### src/rtl/cpu_trace_capture.sv
// cpu_trace_capture: buffers CPU commit records in a FIFO and presents them on a ready/valid port.
// Optional macro TRACE_DROP_CNT_EN enables the saturating dropped-record counter behind drop_cnt.
module cpu_trace_capture #(
  parameter int DEPTH       = 8,
  parameter int MAX_COMMITS = 10
) (
  input  logic        CLK,
  input  logic        Reset,
  input  logic        cap_en,
  input  logic        clear,
  input  logic        PCWre,
  input  logic [31:0] PCout,
  input  logic [31:0] instruction,
  input  logic        RegWre,
  input  logic [4:0]  RFSelectorOut,
  input  logic [31:0] writeData,
  output logic        rec_valid,
  input  logic        rec_ready,
  output logic [31:0] rec_pc,
  output logic [31:0] rec_ins,
  output logic        rec_wre,
  output logic [4:0]  rec_rd,
  output logic [31:0] rec_wdata,
  output logic        done,
  output logic        overflow,
  output logic [7:0]  drop_cnt,
  output logic [15:0] commit_cnt
);

  localparam int          AW       = (DEPTH > 1) ? $clog2(DEPTH) : 1;
  localparam int          RW       = 32 + 32 + 1 + 5 + 32;
  localparam logic [AW:0] FULL_CNT = (AW + 1)'(DEPTH);
  localparam bit          LIMITED  = (MAX_COMMITS != 0);
  localparam logic [15:0] LAST_CNT = 16'(MAX_COMMITS - 1);

  typedef enum logic [1:0] {S_IDLE, S_CAPTURE, S_DONE} state_t;

  state_t        state_reg, state_next;
  logic          commit, last_commit;
  logic          push, pop, drop, full, bypass;
  logic [RW-1:0] wr_data, head_reg;
  logic [RW-1:0] mem [DEPTH];
  logic [AW-1:0] wr_ptr_reg, rd_ptr_reg, rd_ptr_next;
  logic [AW:0]   count_reg, count_next;
  logic [15:0]   commit_cnt_reg;
  logic          overflow_reg;

  // FSM: state register
  always_ff @(posedge CLK or negedge Reset) begin
    if (!Reset) state_reg <= S_IDLE;
    else        state_reg <= state_next;
  end

  // FSM: next state; clear overrides everything, including DONE
  always_comb begin
    state_next = state_reg;
    if (clear) begin
      state_next = S_IDLE;
    end else begin
      case (state_reg)
        S_IDLE:    if (cap_en) state_next = S_CAPTURE;
        S_CAPTURE: begin
          if (last_commit)  state_next = S_DONE;
          else if (!cap_en) state_next = S_IDLE;
        end
        S_DONE:    state_next = S_DONE;
        default:   state_next = S_IDLE;
      endcase
    end
  end

  // FSM: outputs
  always_comb begin
    commit      = (state_reg == S_CAPTURE) && PCWre;
    last_commit = commit && LIMITED && (commit_cnt_reg == LAST_CNT);
    done        = (state_reg == S_DONE);
  end

  assign wr_data     = {PCout, instruction, RegWre, RFSelectorOut, writeData};
  assign full        = (count_reg == FULL_CNT);
  assign rec_valid   = (count_reg != '0);
  assign pop         = rec_valid && rec_ready && !clear;
  assign push        = commit && !clear && (!full || pop);
  assign drop        = commit && !clear && full && !pop;
  assign count_next  = count_reg + (AW + 1)'(push) - (AW + 1)'(pop);
  assign rd_ptr_next = rd_ptr_reg + AW'(pop);
  // The new head is the record being written whenever nothing older remains after the pop.
  assign bypass      = push && ((count_reg == '0) || ((count_reg == (AW + 1)'(1)) && pop));

  always_ff @(posedge CLK) begin
    if (push) mem[wr_ptr_reg] <= wr_data;
  end

  always_ff @(posedge CLK or negedge Reset) begin
    if (!Reset) begin
      wr_ptr_reg <= '0;
      rd_ptr_reg <= '0;
      count_reg  <= '0;
    end else if (clear) begin
      wr_ptr_reg <= '0;
      rd_ptr_reg <= '0;
      count_reg  <= '0;
    end else begin
      if (push) wr_ptr_reg <= wr_ptr_reg + AW'(1);
      rd_ptr_reg <= rd_ptr_next;
      count_reg  <= count_next;
    end
  end

  // Registered head: reloaded from the next read address so rec_* never changes while stalled.
  always_ff @(posedge CLK or negedge Reset) begin
    if (!Reset) begin
      head_reg <= '0;
    end else if (!clear && (count_next != '0)) begin
      head_reg <= bypass ? wr_data : mem[rd_ptr_next];
    end
  end

  assign {rec_pc, rec_ins, rec_wre, rec_rd, rec_wdata} = head_reg;

  always_ff @(posedge CLK or negedge Reset) begin
    if (!Reset) begin
      commit_cnt_reg <= '0;
      overflow_reg   <= 1'b0;
    end else if (clear) begin
      commit_cnt_reg <= '0;
      overflow_reg   <= 1'b0;
    end else begin
      if (commit && (commit_cnt_reg != 16'hFFFF)) commit_cnt_reg <= commit_cnt_reg + 16'd1;
      if (drop) overflow_reg <= 1'b1;
    end
  end

  assign commit_cnt = commit_cnt_reg;
  assign overflow   = overflow_reg;

`ifdef TRACE_DROP_CNT_EN
  logic [7:0] drop_cnt_reg;

  always_ff @(posedge CLK or negedge Reset) begin
    if (!Reset)                              drop_cnt_reg <= '0;
    else if (clear)                          drop_cnt_reg <= '0;
    else if (drop && (drop_cnt_reg != 8'hFF)) drop_cnt_reg <= drop_cnt_reg + 8'd1;
  end

  assign drop_cnt = drop_cnt_reg;
`else
  assign drop_cnt = 8'h00;
`endif

endmodule

### config.mk
export PLATFORM = ihp-sg13g2
export DESIGN_NAME = cpu_trace_capture
export DESIGN_NICKNAME = d
export VERILOG_FILES = /design/src/rtl/cpu_trace_capture.sv
export SDC_FILE = /design/constraint.sdc
export NUM_CORES = 1
export LEC_CHECK = 0
export BUFFER_PORTS_ARGS = -buffer_cell sg13g2_buf_1
export CAP_MARGIN = 40
export CELL_PAD_IN_SITES_DETAIL_PLACEMENT = 0
export CELL_PAD_IN_SITES_GLOBAL_PLACEMENT = 2
export CORE_UTILIZATION = 46
export DETAILED_ROUTE_END_ITERATION = 7
export GPL_TIMING_DRIVEN = 0
export PLACE_DENSITY_LB_ADDON = 0.1
export SETUP_SLACK_MARGIN = 0.4
export SLEW_MARGIN = 20
export SYNTH_ARGS = -nofsm -noshare
export SYNTH_HDL_FRONTEND = slang
export SYNTH_SLANG_ARGS = --single-unit
### constraint.sdc
create_clock -name CLK -period 2.59 [get_ports CLK]
set_input_delay 0.259 -clock CLK [delete_from_list [all_inputs] [get_ports CLK]]
set_output_delay 0.259 -clock CLK [all_outputs]
set_load 0.03 [all_outputs]
### Word level (Yosys, flattened, before mapping)

Memory sizes are Yosys's and may differ from the RTL's.
Cells that the tools add are included.

* register bits after elaboration: 131
* bits in writable memories: 816
* input port bits: 108
* memories: 1

Memory list
* mem: depth 8, bits a word 102, rd ports 1, clocked after Yosys merged registers in 0, write ports 1, line 42 `logic [RW-1:0] mem [DEPTH];`

* add/sub/neg operators: 5
* eq/ne operators: 8
* multiplexer cells: 16
* reduce and logical (&&, ||, !) cells: 25

Operators with widths (count)
* 102-bit two-way mux: 1
* 16-bit two-way mux: 2
* 16-bit by 1-bit adder with 16-bit output (second input constant): 1
* 16-bit by 4-bit == test with 1-bit output (second input constant): 1
* 16-bit inequality test (second input constant): 1
* 1-bit logical AND: 12
* 3-bit two-way mux: 3
* 2-bit two-way mux: 4
* 4-bit nonzero test: 2
* 2-bit one-hot mux with 3 select lines: 1
* 2-bit nonzero test: 3
* 4-bit by 1-bit adder with 4-bit output: 1
* 4-bit by 1-bit == test with 1-bit output (second input constant): 1
* 4-bit == test (second input constant): 1
* 4-bit logical NOT: 1
* 1-bit two-way mux: 4
* 4-bit two-way mux: 1
* 4-bit inequality test (second input constant): 1
* 4-bit by 1-bit subtractor with 4-bit output: 1
* 3-bit by 1-bit adder with 3-bit output: 1
* 3-bit by 1-bit adder with 3-bit output (second input constant): 1
* 1-bit logical NOT: 3
* 3-bit inequality test (second input constant): 1
* 2-bit by 1-bit == test with 1-bit output (second input constant): 1
* 4 further kinds: 5

### Logic depth before layout (Yosys ltp)

Gate-level depths: netlist of run 1.

* word-level depth: 9
* depth in mapped cells: 12
* mapped depth without buffers: 7

### Worst setup path before layout of run 1

No wires, ideal clock.

* path kind: flip-flop to flip-flop
* start point: register count_reg[2]
* end point: register head_reg[0]
* library setup time: 122 ps
* data arrival time: 1348 ps
* required time: 2468 ps
* setup slack: 1119 ps
* cell stages (with the launch flop): 12
* path buffers: 5
* clock period less this slack: 1471 ps
* cells stage by stage: dfrbpq_1 buf_8 or2_1 buf_1 mux2_1 a221oi_1 nor2b_1 nor4_2 buf_4 buf_8 buf_8 mux2_1

* cells in the longest elaborated chain, start to end: 9
* elaborated cells between the ends (all ways): 19
* those cells by class: add/sub (3); eq/ne (2); mux (1); reduce/logical (12); memory (1)

RTL lines
* start, declared: line 44 `logic [AW:0] count_reg, count_next;`
* start signal, assigned: line 106 `count_reg <= count_next;`
* 4-bit nonzero test: line 81 `assign rec_valid = (count_reg != '0);`
* 1-bit logical AND (2 in series): line 82 `assign pop = rec_valid && rec_ready && !clear;`
* 1-bit logical OR: line 83 `assign push = commit && !clear && (!full || pop);`
* 1-bit logical AND: line 83
* 4-bit by 1-bit adder with 4-bit output: line 85 `assign count_next = count_reg + (AW + 1)'(push) - (AW + 1)'(pop);`
* 4-bit by 1-bit subtractor with 4-bit output: line 85
* 4-bit nonzero test: line 114 `end else if (!clear && (count_next != '0)) begin`
* 1-bit logical AND: line 114
* end signal, assigned: line 115 `head_reg <= bypass ? wr_data : mem[rd_ptr_next];`
* end, declared: line 41 `logic [RW-1:0] wr_data, head_reg;`

Parallel ways exist; a longest one is shown, timed or not.
A chain may end at the register's enable or synchronous reset.

### Worst setup path in the final report of run 1

* start point: register rd_ptr_reg[1]
* end point: register head_reg[6]

* cells in the longest elaborated chain, start to end: 3

RTL lines
* start, declared: line 43 `logic [AW-1:0] wr_ptr_reg, rd_ptr_reg, rd_ptr_next;`
* start signal, assigned: line 105 `rd_ptr_reg <= rd_ptr_next;`
* 3-bit by 1-bit adder with 3-bit output: line 86 `assign rd_ptr_next = rd_ptr_reg + AW'(pop);`
* memory read 8 x 102 bit
* 102-bit two-way mux: line 115

Every way passes these cells.

==> key figures, run 1 <==
Setup path
  • Critical path type: flop to flop
  • Crit Path Max Fanout: 8
  • Critical Path RT: approximately 2.9 ns
  • CP Capture Type: flop
  • Crit start category: flop
  • Max incr delay on CP: 0.34 ns
  • Crit path buffers/inverters: 6
  • Worst path slowest cell: a221oi_1
  • CP Cell Sequence: buf_4 > xor2_1 > buf_2 > buf_4 > buf_4 > buf_1 > buf_1 > nand2_1 > nand3_1 > a22oi_1 > a221oi_1 > mux2_1
  • CP Data Arrival Time: 2.44 ns
  • Crit-path leading delay family: buffers and inverters
  • Cell mode on critical path: buf_4

Power
  • Final Power: 40.7 mW
  • Combinational power share: a little under a tenth
  • Sequential share of power: 54.0%
  • Cell Pwr Density: 360 nW/um^2
  • Peak supply drop: 15.0 mV
  • Lkg Pwr: 5970 nW
  • Sw Share: 18.7%
  • Int Pwr: 33.1 mW
  • NetSw: 7.60 mW
  • Clock power share: between 30% and 40%

Placed design
  • Final RePlAce weighted congestion: around 0.47
  • Placed cell areas: 102,000 um^2
  • Placed insts: ~6,700
  • HPWL Detailed: 204,000 um
  • IO Port Bufs: roughly 230

Logic synthesis
  • Cell Area, Synth: 91,400 um^2
  • Post-synthesis xor/xnor area fraction: 0.270%
  • Number of synthesized register bits: ~950
  • Mux contribution to synthesized area: between 8 and 9%
  • Compound-gate portion of the synthesized area: 19.7%
  • Largest family of logic cells by synthesized area: compound AO/OA/AOI/OAI gates
  • Synth cell types: 39
  • Simple-gate area share of the yosys netlist: 12.7%
  • Cells after Synth: about 5,200
  • Ys flop type: dfrbpq_1
  • Synthesized area per cell: between 15 and 20 um^2
  • Synthesis warning total: 1
  • Sequential share of the synthesized area: 50.7%

Final layout
  • Layout cell share with drive strength beyond 1: 9.47%
  • Finished Layout Cells: 7,014
  • Number of flip-flops in the largest register: 816
  • Synthesis-to-layout area growth: 23.4%
  • Nets@finish: 7,114
  • Diode count: 0
  • Fin area: ~110,000 um^2
  • Fin util: between 50% and 60%

Floorplanning
  • Starting Density: 46.4%
  • Die Y: 481 um
  • Die width: 481 um
  • CORE AREA: approximately 200,000 um^2
  • Tap cell count: 0
  • Die area: 231,000 um^2
  • Core Rows: between 100 and 150
  • I/O pins: 237

Clock tree
  • Worst-Skew Late Latency: 0.42 ns
  • CTS Buf Count: 168
  • Clk slew on worst S/H paths: 0.02 ns
  • CTS Buffer Depth: 4
  • # H-tree levels: 5
  • Clock sinks: 947
  • CTS tree: done
  • CTS root buf: buf_16

Hold path
  • Hold/Removal Path Class: input pin to flop

Timing
  • Max Slew Vio Count: 0
  • Final period util: 82.9%
  • Max-slew headroom: 81.4%
  • Max-fanout violation count: 1
  • Final Skew: 0.0106 ns
  • Worst slew pin tran: approximately 0.47 ns
  • RSZ-0062 raised after global routing: yes
  • Post-route minimum period: 2.15 ns
  • Final Hold Vio Count: 0
  • Final setup viols: 0
  • F_max: around 0.47 GHz

Global route
  • First-pass GRT wire length: 372,000 um
  • Overall Global Routing Usage: 14.4%
  • Initial antenna violation count: 3
  • Pin count of the biggest net entering global routing: 17
  • Grt ovf: 0
  • Vias in the first global route: 45,100

Status
  • Failing checks: fanout limit
  • Status: complete, but fails checks

Detailed routing
  • DR WL/cell: approximately 37 um
  • WL Metal3: 130,000 um
  • Initial DRC count: 3,007
  • DR WL Metal4: 11,600 um
  • Drt drc: 0
  • Drt via density: roughly 6.3
  • Number of nets with antenna violations after routing: 0
  • Detailed-route via count: around 44,000
  • DRT Metal2 WL: 119,000 um
  • Drt total wl: about 260,000 um
  • TritonRoute pass-1 iters: 6

Run
  • MaxCap Viol Count: 0
final timing paths:
kind,from,endpoint,slack [ns],cells past startpoint
worst max-delay path,rd_ptr_reg[1],head_reg[6],0.44,12
worst min-delay path,instruction[8],mem[5][46],0.1,2
worst max register to register,rd_ptr_reg[1],head_reg[6],0.44,12
worst min register to register,mem[1][54],mem[1][54],0.28,2
max in group asynchronous,Reset,head_reg[44],0.97,6
min in group asynchronous,Reset,head_reg[42],0.74,3
cells in the mapped netlist (all sizes together) (3+ instances only):
cell type	count	area (um^2)
xor2	8	116
and3	3	38.1
nand2	831	6040
nand2b	107	971
xnor2	9	131
nand3b	3	38.1
inv	115	630
nor3	5	52.6
a21o	4	50.8
nor4	11	185
buf	530	7060
a21oi	420	3820
and2	4	36.3
mux2	411	7460
nor2	29	218
nor2b	314	2850
nand3	115	1040
nand4	6	65.3
a221oi	307	4460
o21ai	824	7480
a22oi	204	2210
dfrbpq	947	46400
power by group through the flow:
stage	logic [mW]	clock network, mW	registers (mW)
CTS	3.75	14.9	22.0
global placement	3.52	0	22.1
finish	3.77	14.9	22.0
detailed placement	3.64	0	22.1
global route	4.11	15.5	22.1
floorplan	1.86	0	22.6
worst register-to-register path, stage by stage (launching register included):
cell and delay (ns):
dfrbpq_1 0.17, buf_4 0.11, xor2_1 0.11, buf_2 0.16
buf_4 0.15, buf_4 0.17, buf_1 0.14, buf_1 0.20
nand2_1 0.09, nand3_1 0.07, a22oi_1 0.13, a221oi_1 0.34
mux2_1 0.18
what timing repair did:
item	CTS	global route
hold buffers	98	2
endpoints found under the setup margin	586	402
resized for setup	55	94
setup buffers	6	8
hold endpoints to repair	186	3
pin swaps	6	19
area by class of cell:
| class | count | area [um^2] |
|---|---|---|
| fill | 10600 | 84200 |
| buffer | 530 | 7180 |
| multi-input combinational | 3622 | 37400 |
| timing repair buffer | 798 | 7230 |
| tie | 824 | 5980 |
| inverter | 115 | 630 |
| sequential | 947 | 46400 |
| clock buffer | 178 | 8070 |
metal layers:
layer | share of wire (%) | global-route usage [%]
Metal2 | 45 | 30.8
Metal4 | 4.4 | 0.677
Metal3 | 50 | 26.0
Metal5 | 0.56 | 0.246
cells by family (layout without fill, tap and decap cells):
group	count (synthesis)	after routing
simple gates	1435	1435
other cells	2	824
mux	411	411
xor+xnor	17	17
flops	947	947
compound gates	1759	1759
buf+inv	645	1621
cells in the final DEF (no fill, tap or decap), drive strengths merged, types with 9 or more instances in the layout:
master,count
a21oi,420
a221oi,307
a22oi,204
buf,1406
dfrbpq,947
dlygate4sd3,100
inv,115
mux2,411
nand2,831
nand2b,107
nand3,115
nor2,29
nor2b,314
nor4,11
o21ai,824
tiehi,816
xnor2,9
per-stage QoR:
stage | hold WS [ns] | setup TNS (ns) | worst slack, ns
after CTS | 0.00383 | 0 | 0.377
final | 0.0974 | 0 | 0.444
after detailed placement | 0.274 | -31.75 | -0.375
after global placement | 0.269 | -211.76 | -1.81
after floorplan | 0.260 | 0 | 1.12
after global routing | 0.00280 | 0 | 0.363
No activity file was read; power rests on OpenSTA's default activity.
==> run 2, diff against run 1 <==
--- a/config.mk
+++ b/config.mk
@@ -5,11 +5,12 @@
 export SDC_FILE = /design/constraint.sdc
 export NUM_CORES = 1
 export LEC_CHECK = 0
+export ABC_AREA = 1
 export BUFFER_PORTS_ARGS = -buffer_cell sg13g2_buf_1
 export CAP_MARGIN = 40
 export CELL_PAD_IN_SITES_DETAIL_PLACEMENT = 0
 export CELL_PAD_IN_SITES_GLOBAL_PLACEMENT = 2
-export CORE_UTILIZATION = 46
+export CORE_UTILIZATION = 41
 export DETAILED_ROUTE_END_ITERATION = 7
 export GPL_TIMING_DRIVEN = 0
 export PLACE_DENSITY_LB_ADDON = 0.1
==> constraint.sdc (replaced) <==
create_clock -name CLK -period 2.05 [get_ports CLK]
set_input_delay 0.205 -clock CLK [delete_from_list [all_inputs] [get_ports CLK]]
set_output_delay 0.205 -clock CLK [all_outputs]
set_load 0.03 [all_outputs]
==> key figures, run 2 <==
Timing
  • Max Slew Vio Count: 0 (unchanged)
  • Hold slack: 0.0650 ns (was 0.0974 ns)
  • F_max: 0.399 GHz (was 0.466 GHz)
  • Final Hold Vio Count: 0 (unchanged)
  • RSZ-0062 raised after global routing: yes (unchanged)
  • Final Skew: 0.0115 ns (was 0.0106 ns)
  • Final worst slack: -0.458 ns (was 0.444 ns)
  • Max-fanout violation count: 2 (was 1)
  • Final period util: 122% (was 82.9%)
  • Post-route minimum period: 2.51 ns (was 2.15 ns)
  • Max-slew headroom: 77.6% (was 81.4%)
  • Final setup viols: 67 (was 0)
  • Worst slew pin tran: 0.562 ns (was 0.467 ns)

Power
  • Peak supply drop: 60.9 mV (was 15.0 mV)
  • Cell Pwr Density: 539 nW/um^2 (was 360 nW/um^2)
  • Lkg Pwr: 6420 nW (was 5970 nW)

Clock tree
  • CTS Buffer Depth: 4 (unchanged)
  • # H-tree levels: 5 (unchanged)
  • CTS tree: done (unchanged)
  • Clock sinks: 947 (unchanged)
  • Worst-Skew Late Latency: 0.42 ns (about the same)
  • Clk slew on worst S/H paths: 0.03 ns (was 0.02 ns)
  • CTS Buf Count: 168 (unchanged)
  • CTS root buf: buf_16 (unchanged)

Logic synthesis
  • Ys flop type: dfrbpq_1 (unchanged)
  • Leading post-synthesis cells by cell area: dfrbpq_1, nand3_1, o21ai_1 (was dfrbpq_1, o21ai_1, mux2_1)
  • Count leader, synth: dfrbpq_1 (unchanged)
  • Sequential share of the synthesized area: 55.4% (was 50.7%)
  • Synth cell types: 30 (was 39)
  • Yosys top cell area share: 55.4% (was 50.7%)
  • Synthesis warning total: 1 (unchanged)
  • Synth top cells by count: dfrbpq_1, nand2_1, nand3_1 (was dfrbpq_1, nand2_1, o21ai_1)
  • Cells after Synth: 5,363 (was 5,216)
  • Number of synthesized register bits: 947 (unchanged)
  • Cell Area, Synth: 83,700 um^2 (was 91,400 um^2)
  • Synthesized area per cell: 15.6 um^2 (was 17.5 um^2)
  • Synth area leader: dfrbpq_1 (unchanged)

Detailed routing
  • Number of nets with antenna violations after routing: 0 (unchanged)
  • TritonRoute pass-1 iters: 5 (was 6)
  • Detailed-route via count: 40,700 (was 44,500)
  • Drt total wl: 236,000 um (was 263,000 um)
  • Drt via density: 5.56 (was 6.34)
  • DR WL/cell: 32.3 um (was 37.5 um)
  • Drt drc: 0 (unchanged)
  • WL Metal3: 114,000 um (was 130,000 um)
  • Initial DRC count: 1,735 (was 3,007)
  • DRT Metal2 WL: 117,000 um (was 119,000 um)
  • DR WL Metal4: 4760 um (was 11,600 um)

Global route
  • Initial antenna violation count: 10 (was 3)
  • Vias in the first global route: 42,000 (was 45,100)
  • Pin count of the biggest net entering global routing: 17 (unchanged)
  • Overall Global Routing Usage: 12.6% (was 14.4%)
  • First-pass GRT wire length: 337,000 um (was 372,000 um)
  • Grt ovf: 0 (unchanged)

Floorplanning
  • CORE AREA: 203,000 um^2 (was 197,000 um^2)
  • Die width: 487 um (was 481 um)
  • Starting Density: 41.2% (was 46.4%)
  • Die Y: 487 um (was 481 um)
  • Core Rows: 119 (was 117)
  • I/O pins: 237 (unchanged)
  • Die area: 237,000 um^2 (was 231,000 um^2)
  • Tap cell count: 0 (unchanged)

Final layout
  • Number of fill cells: 11,300 (was 10,600)
  • Number of flip-flops in the largest register: 816 (unchanged)
  • Fin area: 112,000 um^2 (was 113,000 um^2)
  • Nets@finish: 7,411 (was 7,114)
  • Synthesis-to-layout area growth: 33.9% (was 23.4%)
  • Most common cell after layout, fill and taps aside: dfrbpq_1 (unchanged)
  • Most frequent cells in the layout: dfrbpq_1, nand2_1, tiehi, nand3_1, buf_1 (was dfrbpq_1, nand2_1, o21ai_1, tiehi, buf_1)
  • Layout cell share with drive strength beyond 1: 12.2% (was 9.47%)

Setup path
  • Critical path type: flop to flop (unchanged)
  • CP Data Arrival Time: 2.79 ns (was 2.44 ns)
  • Crit path buffers/inverters: 28 (was 6)
  • CP Capture Type: flop (unchanged)
  • Critical Path RT: 2.33 ns (was 2.88 ns)
  • Max incr delay on CP: 0.18 ns (was 0.34 ns)
  • Cell mode on critical path: buf_1 (was buf_4)
  • Crit-path leading delay family: buffers and inverters (unchanged)
  • Crit start category: flop (unchanged)
  • Crit Path Max Fanout: 3 (was 8)
  • Worst path slowest cell: dfrbpq_2 (was a221oi_1)

Placed design
  • HPWL Detailed: 186,000 um (was 204,000 um)
  • Final RePlAce weighted congestion: 0.473 (was 0.469)
  • IO Port Bufs: 227 (was 226)
  • Placed cell areas: 95,000 um^2 (was 102,000 um^2)

Hold path
  • Hold/Removal Path Class: input pin to flop (unchanged)

Run
  • MaxCap Viol Count: 0 (unchanged)

Status
  • Failing checks: fanout limit, setup timing (was fanout limit)
  • Status: complete, but fails checks (unchanged)
==> run 2: worst min-delay path, cell delays in order <==
cell and delay, ns:
buf_1 0.05, inv_1 0.09, o21ai_1 0.09
==> run 2: area by class of cell <==
| cell class | count | area (um^2) | area share (%) |
|---|---|---|---|
| inverter | 237 | 1310 | 1.17 |
| multi-input combinational | 3726 | 32300 | 28.8 |
| clock buffer | 178 | 8070 | 7.20 |
| sequential | 947 | 46400 | 41.4 |
| tie | 824 | 5980 | 5.34 |
| timing repair buffer | 948 | 11100 | 9.93 |
| antenna | 6 | 32.7 | 0.0291 |
| buffer | 451 | 6860 | 6.12 |
==> run 2: through the flow <==
stage	instances	util (%)	worst slack, ns	setup TNS, ns	total power, mW
CTS	7279	54.5	-0.200	-4.15	60.4
global route	7312	55.2	-0.590	-31.13	62.5
detailed placement	6912	46.8	-0.913	-223.95	38.4
finish	7317	55.2	-0.458	-3.77	60.4
global placement	6412	45.0	-2.18	-330.63	37.6
floorplan	6185	-	0.352	0	34.5
==> run 2: cell families (layout without fill, tap and decap cells) <==
group	Yosys count	in the layout	synth area share, %
AOI/OAI and AO/OA	1032	1032	11.2
xor gates and xnor gates	12	12	0.208
buffers and inverters	688	1814	6.56
DFF	947	947	55.4
other	2	830	0.0173
and+or+nand+nor	2682	2682	26.6
==> run 2: final timing paths <==
| path | depth (start not counted) | slack (ns) | to | startpoint |
|---|---|---|---|---|
| max | 31 | -0.46 | overflow | count_reg[1] |
| min | 3 | 0.06 | mem[7][83] | PCout[13] |
| max reg2reg | 31 | -0.46 | overflow | count_reg[1] |
| min reg2reg | 2 | 0.28 | mem[3][38] | mem[3][38] |
| max in group asynchronous | 6 | 0.52 | head_reg[24] | Reset |
| min in group asynchronous | 2 | 0.55 | head_reg[90] | Reset |
==> run 2: power by group <==
part	switching, mW	total, mW	internal, mW
clock	6.19	18.8	12.6
sequential	0.653	28.7	28.1
combinational	6.94	12.9	5.93
==> run 2: per-layer routing <==
metal   share of wire [%]  vias up  track usage [%]
Metal4                2.0        6           0.0576
Metal2                 50    18700             28.3
Metal5              0.030        -                0
Metal3                 48      562             22.5
Metal1                  -    21500                -
==> run 2: timing repair <==
item | in CTS | in global routing
setup endpoints to repair | 936 | 932
setup buffers | 98 | 29
gates cloned | 0 | 0
gates resized for setup | 775 | 213
pin swaps | 113 | 15
endpoints found under the hold margin | 90 | 3
hold buffers | 91 | 3
